`config.mk`:
```
export PLATFORM = ihp-sg13g2
export DESIGN_NAME = bg_tile_fetch_seq
export DESIGN_NICKNAME = d
export VERILOG_FILES = /design/src/rtl/bg_tile_fetch_seq_pkg.sv /design/src/rtl/bg_tile_fetch_seq_pixel_to_nametable_ptr.sv /design/src/rtl/bg_tile_fetch_seq.sv
export SDC_FILE = /design/constraint.sdc
export NUM_CORES = 1
export LEC_CHECK = 0
export BUFFER_PORTS_ARGS = -buffer_cell sg13g2_buf_2
export CAP_MARGIN = 20
export CORE_MARGIN = 20
export CORE_UTILIZATION = 48
export CTS_CLUSTER_DIAMETER = 30
export DETAILED_ROUTE_END_ITERATION = 10
export PLACE_DENSITY = 0.79
export SYNTH_ARGS = -nofsm -noshare
export SYNTH_HDL_FRONTEND = slang
export SYNTH_SLANG_ARGS = --single-unit
```
`constraint.sdc`:
```
create_clock -name clk -period 2.9 [get_ports clk]
set_input_delay 0.29 -clock clk [delete_from_list [all_inputs] [get_ports clk]]
set_output_delay 0.29 -clock clk [all_outputs]
set_load 0.02 [all_outputs]
```
`src/rtl/bg_tile_fetch_seq_pkg.sv`:
```
// Shared PPU definitions for the background tile fetch sequencer: state encoding,
// VRAM map constants and small address/attribute helpers.
package bg_tile_fetch_seq_pkg;

    localparam logic [3:0] ST_IDLE    = 4'd0;
    localparam logic [3:0] ST_NT_REQ  = 4'd1;
    localparam logic [3:0] ST_NT_WAIT = 4'd2;
    localparam logic [3:0] ST_AT_REQ  = 4'd3;
    localparam logic [3:0] ST_AT_WAIT = 4'd4;
    localparam logic [3:0] ST_PL_REQ  = 4'd5;
    localparam logic [3:0] ST_PL_WAIT = 4'd6;
    localparam logic [3:0] ST_PH_REQ  = 4'd7;
    localparam logic [3:0] ST_PH_WAIT = 4'd8;
    localparam logic [3:0] ST_OUT     = 4'd9;

    localparam logic [15:0] NT_BASE_ADDR        = 16'h2000;
    localparam logic [15:0] NT_BASE_MASK        = 16'hFC00;
    localparam logic [15:0] ATTR_OFFSET_DEFAULT = 16'h03C0;
    localparam logic [15:0] PLANE_HI_OFFSET     = 16'h0008;

    // Each attribute byte covers a 32x32 area; quadrant q picks bits [2q+1:2q].
    function automatic logic [1:0] attr_quadrant(input logic [7:0] at_byte,
                                                 input logic       row4,
                                                 input logic       col4);
        logic [1:0] q;
        q = {row4, col4};
        case (q)
            2'd0:    return at_byte[1:0];
            2'd1:    return at_byte[3:2];
            2'd2:    return at_byte[5:4];
            default: return at_byte[7:6];
        endcase
    endfunction

    function automatic logic [15:0] pattern_addr(input logic       table_sel,
                                                 input logic [7:0] tile_num,
                                                 input logic [2:0] fine_y);
        return {3'b000, table_sel, tile_num, 1'b0, fine_y};
    endfunction

endpackage

```
`src/rtl/bg_tile_fetch_seq_pixel_to_nametable_ptr.sv`:
```
// Maps a scrolled 512x512 pixel position onto one of four 1 KiB nametables and
// returns the VRAM address of the tile entry under it.
module pixel_to_nametable_ptr
    import bg_tile_fetch_seq_pkg::*;
(
    input  logic [8:0]  pixel_row,
    input  logic [8:0]  pixel_col,
    input  logic [1:0]  nt_select,
    output logic [15:0] nt_addr
);

    logic nt_x;
    logic nt_y;

    // Crossing a 256-pixel boundary toggles to the neighbouring nametable.
    assign nt_x = nt_select[0] ^ pixel_col[8];
    assign nt_y = nt_select[1] ^ pixel_row[8];

    assign nt_addr = NT_BASE_ADDR | {4'b0000, nt_y, nt_x, pixel_row[7:3], pixel_col[7:3]};

endmodule

```
`src/rtl/bg_tile_fetch_seq.sv`:
```
// Background tile fetch sequencer: for each scanline fetches nametable, attribute and
// both pattern planes per tile from VRAM and hands each tile to the shifter.
module bg_tile_fetch_seq
    import bg_tile_fetch_seq_pkg::*;
#(
    parameter int unsigned TILES_PER_LINE = 33,
    parameter logic [15:0] ATTR_OFFSET    = ATTR_OFFSET_DEFAULT
) (
    input  logic        clk,
    input  logic        rst,
    input  logic        start_line,
    input  logic [8:0]  screen_row,
    input  logic [15:0] cpu_scroll_addr,
    input  logic [7:0]  ppu_ctrl1,
    output logic        vram_req,
    output logic [15:0] vram_addr,
    input  logic        vram_gnt,
    input  logic [7:0]  vram_rdata,
    output logic        tile_valid,
    input  logic        tile_ready,
    output logic [7:0]  tile_pat_lo,
    output logic [7:0]  tile_pat_hi,
    output logic [1:0]  tile_attr,
    output logic        busy,
    output logic        line_done
);

    localparam int unsigned IDX_W = (TILES_PER_LINE > 1) ? $clog2(TILES_PER_LINE) : 1;

    logic [3:0]       state_q;
    logic [3:0]       state_d;
    logic [8:0]       row_q;
    logic [15:0]      scroll_q;
    logic [1:0]       nt_sel_q;
    logic             pat_sel_q;
    logic [IDX_W-1:0] tile_idx_q;
    logic [7:0]       nt_byte_q;
    logic [7:0]       pat_lo_q;
    logic [7:0]       pat_hi_q;
    logic [1:0]       attr_q;
    logic             line_done_q;

    logic [8:0]  tile_col;
    logic [8:0]  pixel_row;
    logic [8:0]  pixel_col;
    logic [15:0] nt_addr;
    logic [15:0] at_addr;
    logic [15:0] pl_addr;
    logic        last_tile;
    logic        handoff;
    logic        unused_ctrl_bits;

    assign unused_ctrl_bits = ^{ppu_ctrl1[7:5], ppu_ctrl1[3], ppu_ctrl1[0]};

    assign tile_col  = 9'({tile_idx_q, 3'b000});
    assign pixel_row = row_q + {1'b0, scroll_q[15:8]};
    assign pixel_col = tile_col + {1'b0, scroll_q[7:0]};
    assign last_tile = (tile_idx_q == IDX_W'(TILES_PER_LINE - 1));
    assign handoff   = (state_q == ST_OUT) && tile_ready;

    pixel_to_nametable_ptr u_nt_ptr (
        .pixel_row (pixel_row),
        .pixel_col (pixel_col),
        .nt_select (nt_sel_q),
        .nt_addr   (nt_addr)
    );

    assign at_addr = (nt_addr & NT_BASE_MASK) + ATTR_OFFSET
                   + {10'b0, pixel_row[7:5], 3'b000} + {13'b0, pixel_col[7:5]};
    assign pl_addr = pattern_addr(pat_sel_q, nt_byte_q, pixel_row[2:0]);

    always_comb begin
        state_d = state_q;
        case (state_q)
            ST_IDLE:    if (start_line) state_d = ST_NT_REQ;
            ST_NT_REQ:  if (vram_gnt) state_d = ST_NT_WAIT;
            ST_NT_WAIT: state_d = ST_AT_REQ;
            ST_AT_REQ:  if (vram_gnt) state_d = ST_AT_WAIT;
            ST_AT_WAIT: state_d = ST_PL_REQ;
            ST_PL_REQ:  if (vram_gnt) state_d = ST_PL_WAIT;
            ST_PL_WAIT: state_d = ST_PH_REQ;
            ST_PH_REQ:  if (vram_gnt) state_d = ST_PH_WAIT;
            ST_PH_WAIT: state_d = ST_OUT;
            ST_OUT:     if (tile_ready) state_d = last_tile ? ST_IDLE : ST_NT_REQ;
            default:    state_d = ST_IDLE;
        endcase
    end

    always_comb begin
        vram_addr = '0;
        case (state_q)
            ST_NT_REQ: vram_addr = nt_addr;
            ST_AT_REQ: vram_addr = at_addr;
            ST_PL_REQ: vram_addr = pl_addr;
            ST_PH_REQ: vram_addr = pl_addr + PLANE_HI_OFFSET;
            default:   vram_addr = '0;
        endcase
    end

    assign vram_req = (state_q == ST_NT_REQ) || (state_q == ST_AT_REQ) ||
                      (state_q == ST_PL_REQ) || (state_q == ST_PH_REQ);

    always_ff @(posedge clk) begin
        if (rst) begin
            state_q     <= ST_IDLE;
            row_q       <= '0;
            scroll_q    <= '0;
            nt_sel_q    <= '0;
            pat_sel_q   <= 1'b0;
            tile_idx_q  <= '0;
            nt_byte_q   <= '0;
            pat_lo_q    <= '0;
            pat_hi_q    <= '0;
            attr_q      <= '0;
            line_done_q <= 1'b0;
        end else begin
            state_q     <= state_d;
            line_done_q <= handoff && last_tile;
            // Line parameters are snapshotted so CPU writes mid-line cannot disturb it.
            if ((state_q == ST_IDLE) && start_line) begin
                row_q      <= screen_row;
                scroll_q   <= cpu_scroll_addr;
                nt_sel_q   <= ppu_ctrl1[2:1];
                pat_sel_q  <= ppu_ctrl1[4];
                tile_idx_q <= '0;
            end
            if (state_q == ST_NT_WAIT) nt_byte_q <= vram_rdata;
            if (state_q == ST_AT_WAIT) begin
                attr_q <= attr_quadrant(vram_rdata, pixel_row[4], pixel_col[4]);
            end
            if (state_q == ST_PL_WAIT) pat_lo_q <= vram_rdata;
            if (state_q == ST_PH_WAIT) pat_hi_q <= vram_rdata;
            if (handoff && !last_tile) tile_idx_q <= tile_idx_q + 1'b1;
        end
    end

    assign tile_valid  = (state_q == ST_OUT);
    assign busy        = (state_q != ST_IDLE);
    assign line_done   = line_done_q;
    assign tile_pat_lo = pat_lo_q;
    assign tile_pat_hi = pat_hi_q;
    assign tile_attr   = attr_q;

endmodule
```
==> key figures, run 1 <==
Yosys
  – Syn Area/Cell: around 15 um2
  – Cell Area, Synth: ~0.0069 mm2
  – Post-synth cell types: 38
  – YS warnings: 1
  – Post-synthesis sequential area ratio: 0.441
  – Synthesized flop and latch total: 62
  – Post-Synthesis Cells: ~450

Min path
  – Hold Crit Start: rst
  – Hold endpoint: tile_pat_hi[0]
  – Worst hold path type: input pin to flop
  – Cells on Worst Hold Path: 2

Critical path
  – Critical path capture point type: output pin
  – Startpoint types: flop
  – CP arrival: roughly 1.8 ns
  – Req. time, crit path: roughly 2.6 ns
  – Worst-path fanout max: 8
  – Setup CP Type: flop to output pin
  – R2R Path Start: state_q[0]
  – R2r endpoint: nt_sel_q[1]
  – R2r setup slk: between 1 and 1.5 ns
  – Cells on worst reg2reg path: 8

Pwr
  – Combinational Power Share: 0.101
  – Clk network pwr share: 0.316
  – Leakage power: about 370 nW
  – P_int: approximately 1.7 mW
  – Power Dens Cells: about 260 mW/mm2
  – Peak supply drop: roughly 0.0049 V
  – Psw: around 400 uW
  – Sw frac: 0.190
  – Sequential Power Share: 0.584

Routing
  – Residual DRC count: 0
  – Via count: between 3k and 4k
  – Vias per Instance: 5.79
  – Initial drt markers: ~310
  – Post-Route WL: approximately 14,000 um
  – DRT antenna net count: 0
  – TritonRoute pass-1 iters: 4
  – WL/cell: around 24 um

Final layout
  – Final net count: ~640
  – Area of the multi-input gates: around 0.0034 mm2
  – Antenna cells: 0
  – Layout area overhead: 18.6%
  – Share of cells above drive strength 1: 0.171
  – FF/Latch Area: around 0.0030 mm2
  – Filler Cell Count: ~750
  – Fin util: 0.603

Global route
  – Initial antenna violation count: 0
  – Largest net degree at the start of global routing: 17
  – Vias in the first global route: ~3.4k
  – Global route total overflow: 0
  – Total track usage: 0.0751
  – First-pass GRT wire length: 21,600 um

Timing
  – Final Skew: 0.00428 ns
  – Max-slew violations: 0
  – RSZ-0062 raised after global routing: no
  – Max frequency: between 400 and 500 MHz
  – Final Hold Slack: about 0.12 ns
  – Tcrit/Tclk final: 0.712
  – Setup TNS Final: 0 ns
  – Rel. slew slack: 0.799
  – Worst Max-Slew Pin Slew: a little over 0.5 ns
  – Fin. Hold Viols: 0
  – Setup violators final: 0
  – Min cycle time layout: between 2 and 2.5 ns
  – Max-fanout violation count: 1

Run status
  – Status: finished, violations left
  – Failing checks: fanout limit

Die
  – Die Height: ~160 um
  – Rows: 30
  – Full die area: about 0.026 mm2
  – IO Pins: 84
  – Core area: roughly 0.014 mm2
  – Tapcells: 0
  – Initial Util: 0.508
  – Die W: 160 um

Clocking
  – Hold Buf Count CTS: 0
  – # H-tree levels: 4
  – Later-pin clock latency in the skew report: roughly 0.34 ns
  – # clock sinks: a little over 60
  – Clock transition at path regs: ~0.030 ns
  – CTS buffer count: 17
  – Post-cts gate resize count: 0
  – Setup bufs post-CTS: 0
  – CTS Root Cell: buf_4
  – Clk buf depth: 2
  – CTS tree: done

Placed design
  – Gpl congestion: between 0.4 and 0.5
  – HPWL after DPL: 11,000 um
  – Port Buffer Count: 73

Run
  – Max-cap check violation count: 0
## cell usage in the layout (no fill, tap or decap)
cell type	netlist	layout
o21ai_1	20	20
xnor2_1	17	17
a21oi_2	2	2
or3_1	3	3
nor4_2	2	2
or2_1	2	2
nand4_1	6	6
nand3b_1	1	1
a21oi_1	64	64
nor2b_1	10	10
xor2_1	11	11
nand2_2	3	3
mux4_1	4	4
nand2_1	102	102
mux2_1	10	10
tiehi	1	62
nand2b_1	3	3
nor3_1	9	9
and3_1	4	4
nor4_1	4	4
and2_1	7	7
inv_2	1	1
inv_1	10	12
nor2_1	24	24
nor3_2	3	3
or4_1	1	1
a22oi_1	4	4
buf_8	5	16
buf_2	10	73
a221oi_1	7	7
buf_1	21	26
tielo	1	2
buf_4	1	1
nand3_1	10	10
dfrbpq_1	62	62
and4_1	1	1
a21o_1	2	2
## registers in the layout, summed over array words and instances, names as in the netlist
| register | flops |
|---|---|
| state_q | 4 |
| tile_attr | 2 |
| tile_pat_hi | 8 |
| row_q | 9 |
| pat_sel_q | 1 |
| line_done | 1 |
| nt_byte_q | 8 |
| nt_sel_q | 2 |
| tile_pat_lo | 8 |
| scroll_q | 13 |
| tile_idx_q | 6 |
## cell type report
cell class / count / share of cell area
Inverter: 11 / 0.00755
Multi-Input combinational cell: 336 / 0.410
Clock inverter: 2 / 0.00133
Timing Repair Buffer: 99 / 0.104
Tie cell: 64 / 0.0569
Sequential cell: 62 / 0.372
Clock buffer: 17 / 0.0480
## per-stage QoR
step / instances / total power, mW / setup WS [ns] / instance area (um2)
2_1_floorplan: 511 / 1.38 / 1.48 / 7340
3_3_place_gp: 572 / 1.44 / 1.26 / 7770
3_5_place_dp: 572 / 1.44 / 1.19 / 7770
4_1_cts: 591 / 2.11 / 0.823 / 8170
5_1_grt: 591 / 2.18 / 0.646 / 8170
6_report: 591 / 2.10 / 0.835 / 8170
## power groups by stage
| stage | logic, mW | clock network (mW) | registers (mW) |
|---|---|---|---|
| finish | 0.211 | 0.662 | 1.22 |
| floorplan | 0.155 | 0 | 1.23 |
| global placement | 0.203 | 0 | 1.23 |
| CTS | 0.210 | 0.676 | 1.22 |
| global route | 0.234 | 0.717 | 1.23 |
| detailed placement | 0.208 | 0 | 1.24 |
## worst max path at each step
stage / from / slack, ns / depth (start not counted) / end
6_report: row_q[2] / 0.84 / 7 / vram_addr[11]
5_1_grt: row_q[2] / 0.65 / 7 / vram_addr[4]
4_1_cts: row_q[2] / 0.82 / 7 / vram_addr[11]
3_5_place_dp: row_q[2] / 1.19 / 7 / vram_addr[11]
3_3_place_gp: state_q[0] / 1.26 / 7 / vram_addr[4]
2_1_floorplan: row_q[3] / 1.48 / 7 / vram_addr[5]
## cells in the mapped netlist, drive strengths merged
| master | count | share of area |
|---|---|---|
| or4 | 1 | 0.0021 |
| xor2 | 11 | 0.023 |
| a22oi | 4 | 0.0063 |
| nor3 | 12 | 0.019 |
| nand2 | 105 | 0.11 |
| a21o | 2 | 0.0037 |
| a21oi | 66 | 0.089 |
| nor2b | 10 | 0.013 |
| nand4 | 6 | 0.0095 |
| nor4 | 6 | 0.013 |
| dfrbpq | 62 | 0.44 |
| nand2b | 3 | 0.0040 |
| nor2 | 24 | 0.025 |
| buf | 38 | 0.061 |
| inv | 11 | 0.0090 |
| mux2 | 10 | 0.026 |
| or2 | 2 | 0.0026 |
| and2 | 7 | 0.0092 |
| o21ai | 20 | 0.026 |
| a221oi | 7 | 0.015 |
| mux4 | 4 | 0.022 |
| and4 | 1 | 0.0021 |
| nand3b | 1 | 0.0018 |
| tiehi | 1 | 0.0011 |
| or3 | 3 | 0.0055 |
| and3 | 4 | 0.0074 |
| nand3 | 10 | 0.013 |
| tielo | 1 | 0.0011 |
| xnor2 | 17 | 0.036 |
## layer usage
metal   wire [um]  GRT usage  vias up
Metal5          0          0        -
Metal4        633          0        0
Metal3       5820      0.111      121
Metal2       7550      0.200     1500
Metal1          -          -     1799
## worst max-delay path, stage by stage, from the launching register on
cell	delay, ns
dfrbpq_1	0.27
nand2_1	0.09
a221oi_1	0.28
nor3_2	0.18
a221oi_1	0.22
xnor2_1	0.12
o21ai_1	0.15
buf_2	0.15
## cells by family (layout without fill, tap and decap cells)
logic type / count (synthesis) / after routing / synth area share
other cells: 2 / 64 / 0.00211
simple gates: 195 / 195 / 0.240
compound gates: 99 / 99 / 0.140
flops: 62 / 62 / 0.441
mux: 14 / 14 / 0.0485
buf+inv: 49 / 129 / 0.0701
xor+xnor: 28 / 28 / 0.0590
Power figures use the tool's default switching activity.
==> run 2: changes to the inputs <==
--- a/config.mk
+++ b/config.mk
@@ -5,13 +5,14 @@
 export SDC_FILE = /design/constraint.sdc
 export NUM_CORES = 1
 export LEC_CHECK = 0
+export ABC_AREA = 1
 export BUFFER_PORTS_ARGS = -buffer_cell sg13g2_buf_2
 export CAP_MARGIN = 20
 export CORE_MARGIN = 20
 export CORE_UTILIZATION = 48
 export CTS_CLUSTER_DIAMETER = 30
 export DETAILED_ROUTE_END_ITERATION = 10
-export PLACE_DENSITY = 0.79
+export PLACE_DENSITY = 0.8
 export SYNTH_ARGS = -nofsm -noshare
 export SYNTH_HDL_FRONTEND = slang
 export SYNTH_SLANG_ARGS = --single-unit
==> constraint.sdc (replaced) <==
create_clock -name clk -period 1.9 [get_ports clk]
set_input_delay 0.19 -clock clk [delete_from_list [all_inputs] [get_ports clk]]
set_output_delay 0.19 -clock clk [all_outputs]
set_load 0.02 [all_outputs]
==> key figures, run 2 <==
Critical path
  – Cell Chain, Critical Path: nand2_2, o21ai_1, nand2_1, nand2_2, nand2_2, nand2_2, nand2_2, nand2_2, nand2_2, nand2_2, nand2_2, nand3b_1, nand3_1, o21ai_1, buf_2
  – Critical path capture point type: output pin
  – Setup CP Type: flop to output pin
  – Slowest cell on crit path: dfrbpq_2
  – Worst-path fanout max: 3 (-5)
  – Critical path's most frequent cell: nand2_2
  – Startpoint types: flop
  – Crit path buf inv count: 1 (unchanged)
  – Slowest cell delay on critical path: 0.20 ns (-0.08 ns)
  – Req. time, crit path: 1.71 ns (-0.90 ns)
  – CP arrival: 1.64 ns (-0.13 ns)
  – Crit path max-delay family: simple AND/OR/NAND/NOR gates

Final layout
  – Fin cells: 615 (+4.1%)
  – Most frequent cells in the layout: inv_1 (78), buf_2 (75), o21ai_1 (74), a21oi_1 (67), tiehi (62)
  – Layout area overhead: 30.2%
  – Final net count: 661 (+3.8%)
  – Share of cells above drive strength 1: 0.200 (+0.0291)
  – Regs by FF count: scroll_q: 13 flops, row_q: 9 flops
  – Largest register FFs: 13 (unchanged)
  – Most common cell after layout, fill and taps aside: inv_1
  – Filler Cell Count: 654 (-12%)
  – Antenna cells: 0 (unchanged)
  – Most flops, register: scroll_q

Timing
  – RSZ-0062 raised after global routing: yes
  – Fin. Hold Viols: 0 (unchanged)
  – Setup TNS Final: 0 ns (unchanged)
  – Setup ws final: 0.0689 ns (-0.766 ns)
  – Rel. slew slack: 0.839 (+0.0403)
  – Setup violators final: 0 (unchanged)
  – Worst Max-Slew Pin Slew: 0.404 ns (-0.101 ns)
  – Max-slew violations: 0 (unchanged)
  – Final Skew: 0.0106 ns (+0.00630 ns)
  – Min cycle time layout: roughly 1.8 ns
  – Max-fanout violation count: 1 (unchanged)
  – Tcrit/Tclk final: 0.964
  – Max frequency: approximately 550 MHz
  – Final Hold Slack: 0.0211 ns (-0.0950 ns)

Clocking
  – # clock sinks: 62 (unchanged)
  – # H-tree levels: 4 (unchanged)
  – Clock transition at path regs: 0.03 ns (about the same)
  – Clk buf depth: 2 (unchanged)
  – Later-pin clock latency in the skew report: 0.34 ns (about the same)
  – CTS Root Cell: buf_4
  – CTS buffer count: 17 (unchanged)
  – CTS tree: done

Die
  – Initial Util: 0.497 (-0.0110)
  – Core area: 0.0124 mm2 (-8.8%)
  – IO Pins: 84 (unchanged)
  – Tapcells: 0 (unchanged)
  – Die W: 153 um (-4.1%)
  – Rows: 29 (-3.3%)
  – Die Height: 153 um (-4.1%)
  – Full die area: 0.0235 mm2 (-8.1%)

Routing
  – Post-Route WL: 13,000 um (-7.4%)
  – WL/cell: 21.1 um (-11%)
  – Initial drt markers: 198 (-36%)
  – TritonRoute pass-1 iters: 4 (unchanged)
  – Residual DRC count: 0 (unchanged)
  – Via count: 3,262 (-4.6%)
  – Vias per Instance: 5.30 (-8.3%)
  – DRT antenna net count: 0 (unchanged)

Global route
  – First-pass GRT wire length: 19,600 um (-9.2%)
  – Vias in the first global route: 3,177 (-6.2%)
  – Initial antenna violation count: 0 (unchanged)
  – Global route total overflow: 0 (unchanged)
  – Total track usage: 0.0737 (-0.00139)
  – Largest net degree at the start of global routing: 17 (unchanged)

Pwr
  – Combinational Power Share: 0.224 (+0.123)
  – Peak supply drop: 0.00619 V (+27%)
  – Sequential Power Share: 0.531 (-0.053)
  – Leakage power: 313 nW (-16%)
  – Sw frac: 0.256 (+0.0660)
  – Clk network pwr share: 0.244 (-0.072)
  – Final Total Pwr: 4.09 mW (+95%)
  – Power Dens Cells: 511 mW/mm2 (+99%)
  – P_int: 3.04 mW (+79%)
  – Psw: 1.05 mW (+160%)

Yosys
  – Post-synthesis sequential area ratio: 0.494 (+0.0531)
  – Largest area contributor in the netlist: dfrbpq_1
  – Main flop type after synthesis: dfrbpq_1
  – Top post-synthesis cells by area: dfrbpq_1 (49%), o21ai_1 (11%), a21oi_1 (9.9%), inv_1 (6.7%), nand2_1 (4.8%)
  – Cell Area, Synth: 0.00615 mm2 (-11%)
  – Commonest cells post-synth: inv_1 (76), o21ai_1 (74), a21oi_1 (67)
  – Syn Area/Cell: 14.3 um2 (-7.0%)
  – YS warnings: 1 (unchanged)
  – Post-Synthesis Cells: 431 (-4.0%)
  – Synthesized flop and latch total: 62 (unchanged)
  – Post-synth cell types: 26 (-32%)
  – Most common cell in the netlist: inv_1
  – Top cell type's share of synthesized area: 0.494 (+0.0531)

Placed design
  – HPWL after DPL: 10,200 um (-8.0%)
  – Gpl congestion: 0.540 (+8.4%)
  – Cells after DPL: 574 (+0.35%)
  – DP Worst Slack: 0.331 ns (-0.857 ns)
  – Port Buffer Count: 73 (unchanged)

Min path
  – Worst hold path type: input pin to flop

Run status
  – Failing checks: fanout limit
  – Status: finished, violations left

Run
  – Max-cap check violation count: 0 (unchanged)
run 2: cell types whose count changed in the layout (fill, tap and decap cells not counted), moves of 6 or more:
| cell | change |
|---|---|
| nor2b_1 | -7 |
| nand4_1 | -6 |
| buf_1 | +8 |
| and2_1 | -7 |
| dfrbpq_2 | +6 |
| xnor2_1 | -13 |
| dlygate4sd3_1 | +10 |
| o21ai_1 | +54 |
| mux2_1 | -10 |
| nor3_1 | -6 |
| inv_1 | +66 |
| dfrbpq_1 | -6 |
| nand2_1 | -61 |
| nand2_2 | +8 |
run 2: cell families after synthesis:
| group | synth area share |
|---|---|
| AO/OA/AOI/OAI | 0.233 |
| XOR/XNOR | 0.0425 |
| buffers and inverters | 0.0909 |
| flip-flops | 0.494 |
| other | 0.00236 |
| AND/OR/NAND/NOR | 0.137 |
run 2: area by class of cell:
| class | instances | area [um2] | share of cell area |
|---|---|---|---|
| Inverter | 79 | 435 | 0.0544 |
| Timing Repair Buffer | 120 | 1110 | 0.139 |
| Clock inverter | 2 | 10.9 | 0.00136 |
| Multi-Input combinational cell | 271 | 2540 | 0.317 |
| Tie cell | 64 | 464 | 0.0580 |
| Sequential cell | 62 | 3050 | 0.381 |
| Clock buffer | 17 | 392 | 0.0490 |
run 2: worst paths after layout:
check	from	endpoint	slack, ns	depth (start not counted)
worst max register to register	row_q[0]	tile_attr[1]	0.45	11
worst max-delay path	row_q[0]	vram_addr[5]	0.07	15
worst min register to register	tile_pat_lo[4]	tile_pat_lo[4]	0.29	2
worst min-delay path	ppu_ctrl1[4]	pat_sel_q	0.02	3
run 2: timing repair:
action	in CTS	in global routing
endpoints found under the setup margin	2	6
endpoints found under the hold margin	0	10
hold buffers	0	10
pin swaps	1	8
setup buffers	1	11
gates resized for setup	0	6
run 2: metal layers:
metal | GRT usage | wire, um | vias up
Metal1 | - | - | 1757
Metal3 | 0.115 | 5580 | 74
Metal2 | 0.188 | 7050 | 1431
Metal5 | 0 | 0 | -
Metal4 | 0 | 328 | 0
run 2: metrics by stage:
| step | instance area (um2) | util |
|---|---|---|
| floorplan | 6600 | - |
| global placement | 7340 | 0.593 |
| detailed placement | 7340 | 0.593 |
| CTS | 7750 | 0.627 |
| global route | 8000 | 0.647 |
| finish | 8000 | 0.647 |
run 2: worst min-delay path, cell delays in order:
cell	delay [ns]
buf_2	0.06
inv_1	0.03
a21oi_1	0.05
run 2: power by group through the flow:
| stage | combinational [mW] | sequential [mW] | clock [mW] |
|---|---|---|---|
| 6_report | 0.917 | 2.17 | 1.00 |
| 3_5_place_dp | 0.877 | 2.18 | 0 |
| 5_1_grt | 1.01 | 2.19 | 1.08 |
| 4_1_cts | 0.884 | 2.17 | 1.02 |
| 2_1_floorplan | 0.570 | 2.17 | 0 |
| 3_3_place_gp | 0.842 | 2.18 | 0 |
==> run 3: changes to the inputs <==
==> constraint.sdc (replaced) <==
create_clock -name clk -period 2.4 [get_ports clk]
set_input_delay 0.24 -clock clk [delete_from_list [all_inputs] [get_ports clk]]
set_output_delay 0.24 -clock clk [all_outputs]
set_load 0.02 [all_outputs]
==> key figures, run 3 (synthesis gave the netlist of run 2 again) <==
Pwr
  – P_int: 2.37 mW (-22%)
  – Combinational Power Share: 0.211 (-0.013)
  – Peak supply drop: 0.00989 V (+60%)
  – Clk network pwr share: 0.249 (+0.005)
  – Power Dens Cells: 413 mW/mm2 (-19%)
  – Psw: 801 uW (-23%)
  – Sw frac: 0.252 (-0.00356)
  – Sequential Power Share: 0.540 (+0.009)
  – Leakage power: 327 nW (+4.3%)

Timing
  – Max frequency: between 500 and 600 MHz
  – Tcrit/Tclk final: 0.812
  – RSZ-0062 raised after global routing: no
  – Final Skew: 0.00247 ns (-0.00811 ns)
  – Fin. Hold Viols: 0 (unchanged)
  – Final Hold Slack: 0.0688 ns (+0.0477 ns)
  – Max-slew violations: 0 (unchanged)
  – Setup TNS Final: 0 ns (unchanged)
  – Rel. slew slack: 0.857 (+0.0176)
  – Worst Max-Slew Pin Slew: 0.360 ns (-0.0442 ns)
  – Setup violators final: 0 (unchanged)
  – Min cycle time layout: 1.95 ns
  – Max-fanout violation count: 1 (unchanged)

Die
  – Tapcells: 0 (unchanged)
  – Die W: 153 um (unchanged)
  – Full die area: 0.0235 mm2 (unchanged)
  – Initial Util: 0.497 (unchanged)
  – Rows: 29 (unchanged)
  – IO Pins: 84 (unchanged)
  – Die Height: 153 um (unchanged)
  – Core area: 0.0124 mm2 (unchanged)

Routing
  – WL/cell: 20.4 um (-3.4%)
  – Initial drt markers: 108 (-45%)
  – TritonRoute pass-1 iters: 4 (unchanged)
  – Vias per Instance: 5.38 (+1.5%)
  – Post-Route WL: 12,000 um (-7.4%)
  – DRT antenna net count: 0 (unchanged)
  – Residual DRC count: 0 (unchanged)
  – Via count: 3,171 (-2.8%)

Clocking
  – CTS buffer count: 17 (unchanged)
  – CTS tree: done
  – Clock transition at path regs: 0.03 ns (about the same)
  – CTS Root Cell: buf_4
  – Clk buf depth: 2 (unchanged)
  – Setup bufs post-CTS: 0 (-1)
  – # H-tree levels: 4 (unchanged)
  – # clock sinks: 62 (unchanged)
  – Hold Buf Count CTS: 0 (unchanged)
  – Post-cts gate resize count: 0 (unchanged)
  – Later-pin clock latency in the skew report: 0.33 ns (about the same)

Final layout
  – Layout area overhead: 25.1%
  – Most flops, register: scroll_q
  – Final net count: 635 (-3.9%)
  – Most frequent cells in the layout: inv_1 (78), o21ai_1 (74), buf_2 (74), a21oi_1 (67)
  – Share of cells above drive strength 1: 0.195 (-0.00475)
  – Filler Cell Count: 679 (+3.8%)
  – Most common cell after layout, fill and taps aside: inv_1
  – Regs by FF count: scroll_q: 13 flops, row_q: 9 flops
  – Largest register FFs: 13 (unchanged)
  – Antenna cells: 0 (unchanged)
  – Area of the multi-input gates: 0.00254 mm2 (unchanged)
  – FF/Latch Area: 0.00304 mm2 (-0.36%)
  – Post-Layout Inst Area: 0.00769 mm2 (-3.9%)

Global route
  – Global route total overflow: 0 (unchanged)
  – First-pass GRT wire length: 18,900 um (-3.8%)
  – Largest net degree at the start of global routing: 17 (unchanged)
  – Initial antenna violation count: 0 (unchanged)
  – Total track usage: 0.0718 (-0.00194)
  – Vias in the first global route: 3,138 (-1.2%)

Placed design
  – DP Area: 0.00729 mm2 (-0.64%)
  – HPWL after DPL: 9750 um (-3.9%)
  – Gpl congestion: 0.541 (+0.17%)
  – Port Buffer Count: 73 (unchanged)

Critical path
  – Req. time, crit path: 2.16 ns (+0.45 ns)
  – Setup CP Type: flop to output pin
  – CP arrival: 1.71 ns (+0.07 ns)
  – Worst-path fanout max: 5 (+2)
  – Critical path capture point type: output pin
  – Startpoint types: flop

Run status
  – Status: finished, violations left
  – Failing checks: fanout limit

Min path
  – Worst hold path type: input pin to flop

Run
  – Max-cap check violation count: 0 (unchanged)
run 3: cell types whose count changed in the layout (fill, tap and decap cells not counted):
cell	previous run	this run
dlygate4sd3_1	10	0
buf_1	34	20
dfrbpq_2	6	0
buf_8	17	16
dfrbpq_1	56	62
buf_2	75	74
run 3: path summary, 6_finish.rpt:
path | to | depth (start not counted) | start | slack, ns
setup / recovery | vram_addr[2] | 11 | tile_idx_q[1] | 0.45
hold / removal | row_q[1] | 3 | screen_row[1] | 0.07
setup reg to reg | pat_sel_q | 7 | state_q[1] | 0.84
hold reg to reg | tile_pat_lo[5] | 2 | tile_pat_lo[5] | 0.28
run 3: metrics by stage:
stage	power [mW]	utilization	setup WS, ns	instances
4_1_cts	3.20	0.622	0.435	589
5_1_grt	3.33	0.622	0.266	589
3_5_place_dp	2.40	0.590	0.796	570
3_3_place_gp	2.37	0.590	0.829	570
6_report	3.17	0.622	0.450	589
2_1_floorplan	2.17	-	0.997	493
run 3: layout make-up:
cell class / count / share of cell area
Tie cell: 64 / 0.0604
Sequential cell: 62 / 0.395
Inverter: 79 / 0.0566
Multi-Input combinational cell: 271 / 0.330
Clock inverter: 2 / 0.00142
Clock buffer: 17 / 0.0509
Timing Repair Buffer: 94 / 0.106
run 3: critical path: stages, from the launching register on:
cell and delay (ns):
dfrbpq_1 0.24, xor2_1 0.16, inv_1 0.05, o21ai_1 0.13, nand2_1 0.07, o21ai_1 0.07, nand2_1 0.07, o21ai_1 0.07
xor2_1 0.20, a22oi_1 0.09, o21ai_1 0.08, buf_2 0.14
run 3: routing by layer:
layer / track usage / vias to the layer above / wire [um]
Metal3: 0.115 / 71 / 5370
Metal5: 0 / - / 12
Metal4: 0 / 2 / 420
Metal2: 0.180 / 1394 / 6190
Metal1: - / 1704 / -
run 3: power by group through the flow:
stage | Combinational [mW] | Sequential, mW | Clock, mW
final | 0.669 | 1.72 | 0.790
after global routing | 0.745 | 1.73 | 0.853
after CTS | 0.670 | 1.72 | 0.810
after detailed placement | 0.669 | 1.73 | 0
after global placement | 0.649 | 1.72 | 0
after floorplan | 0.451 | 1.72 | 0
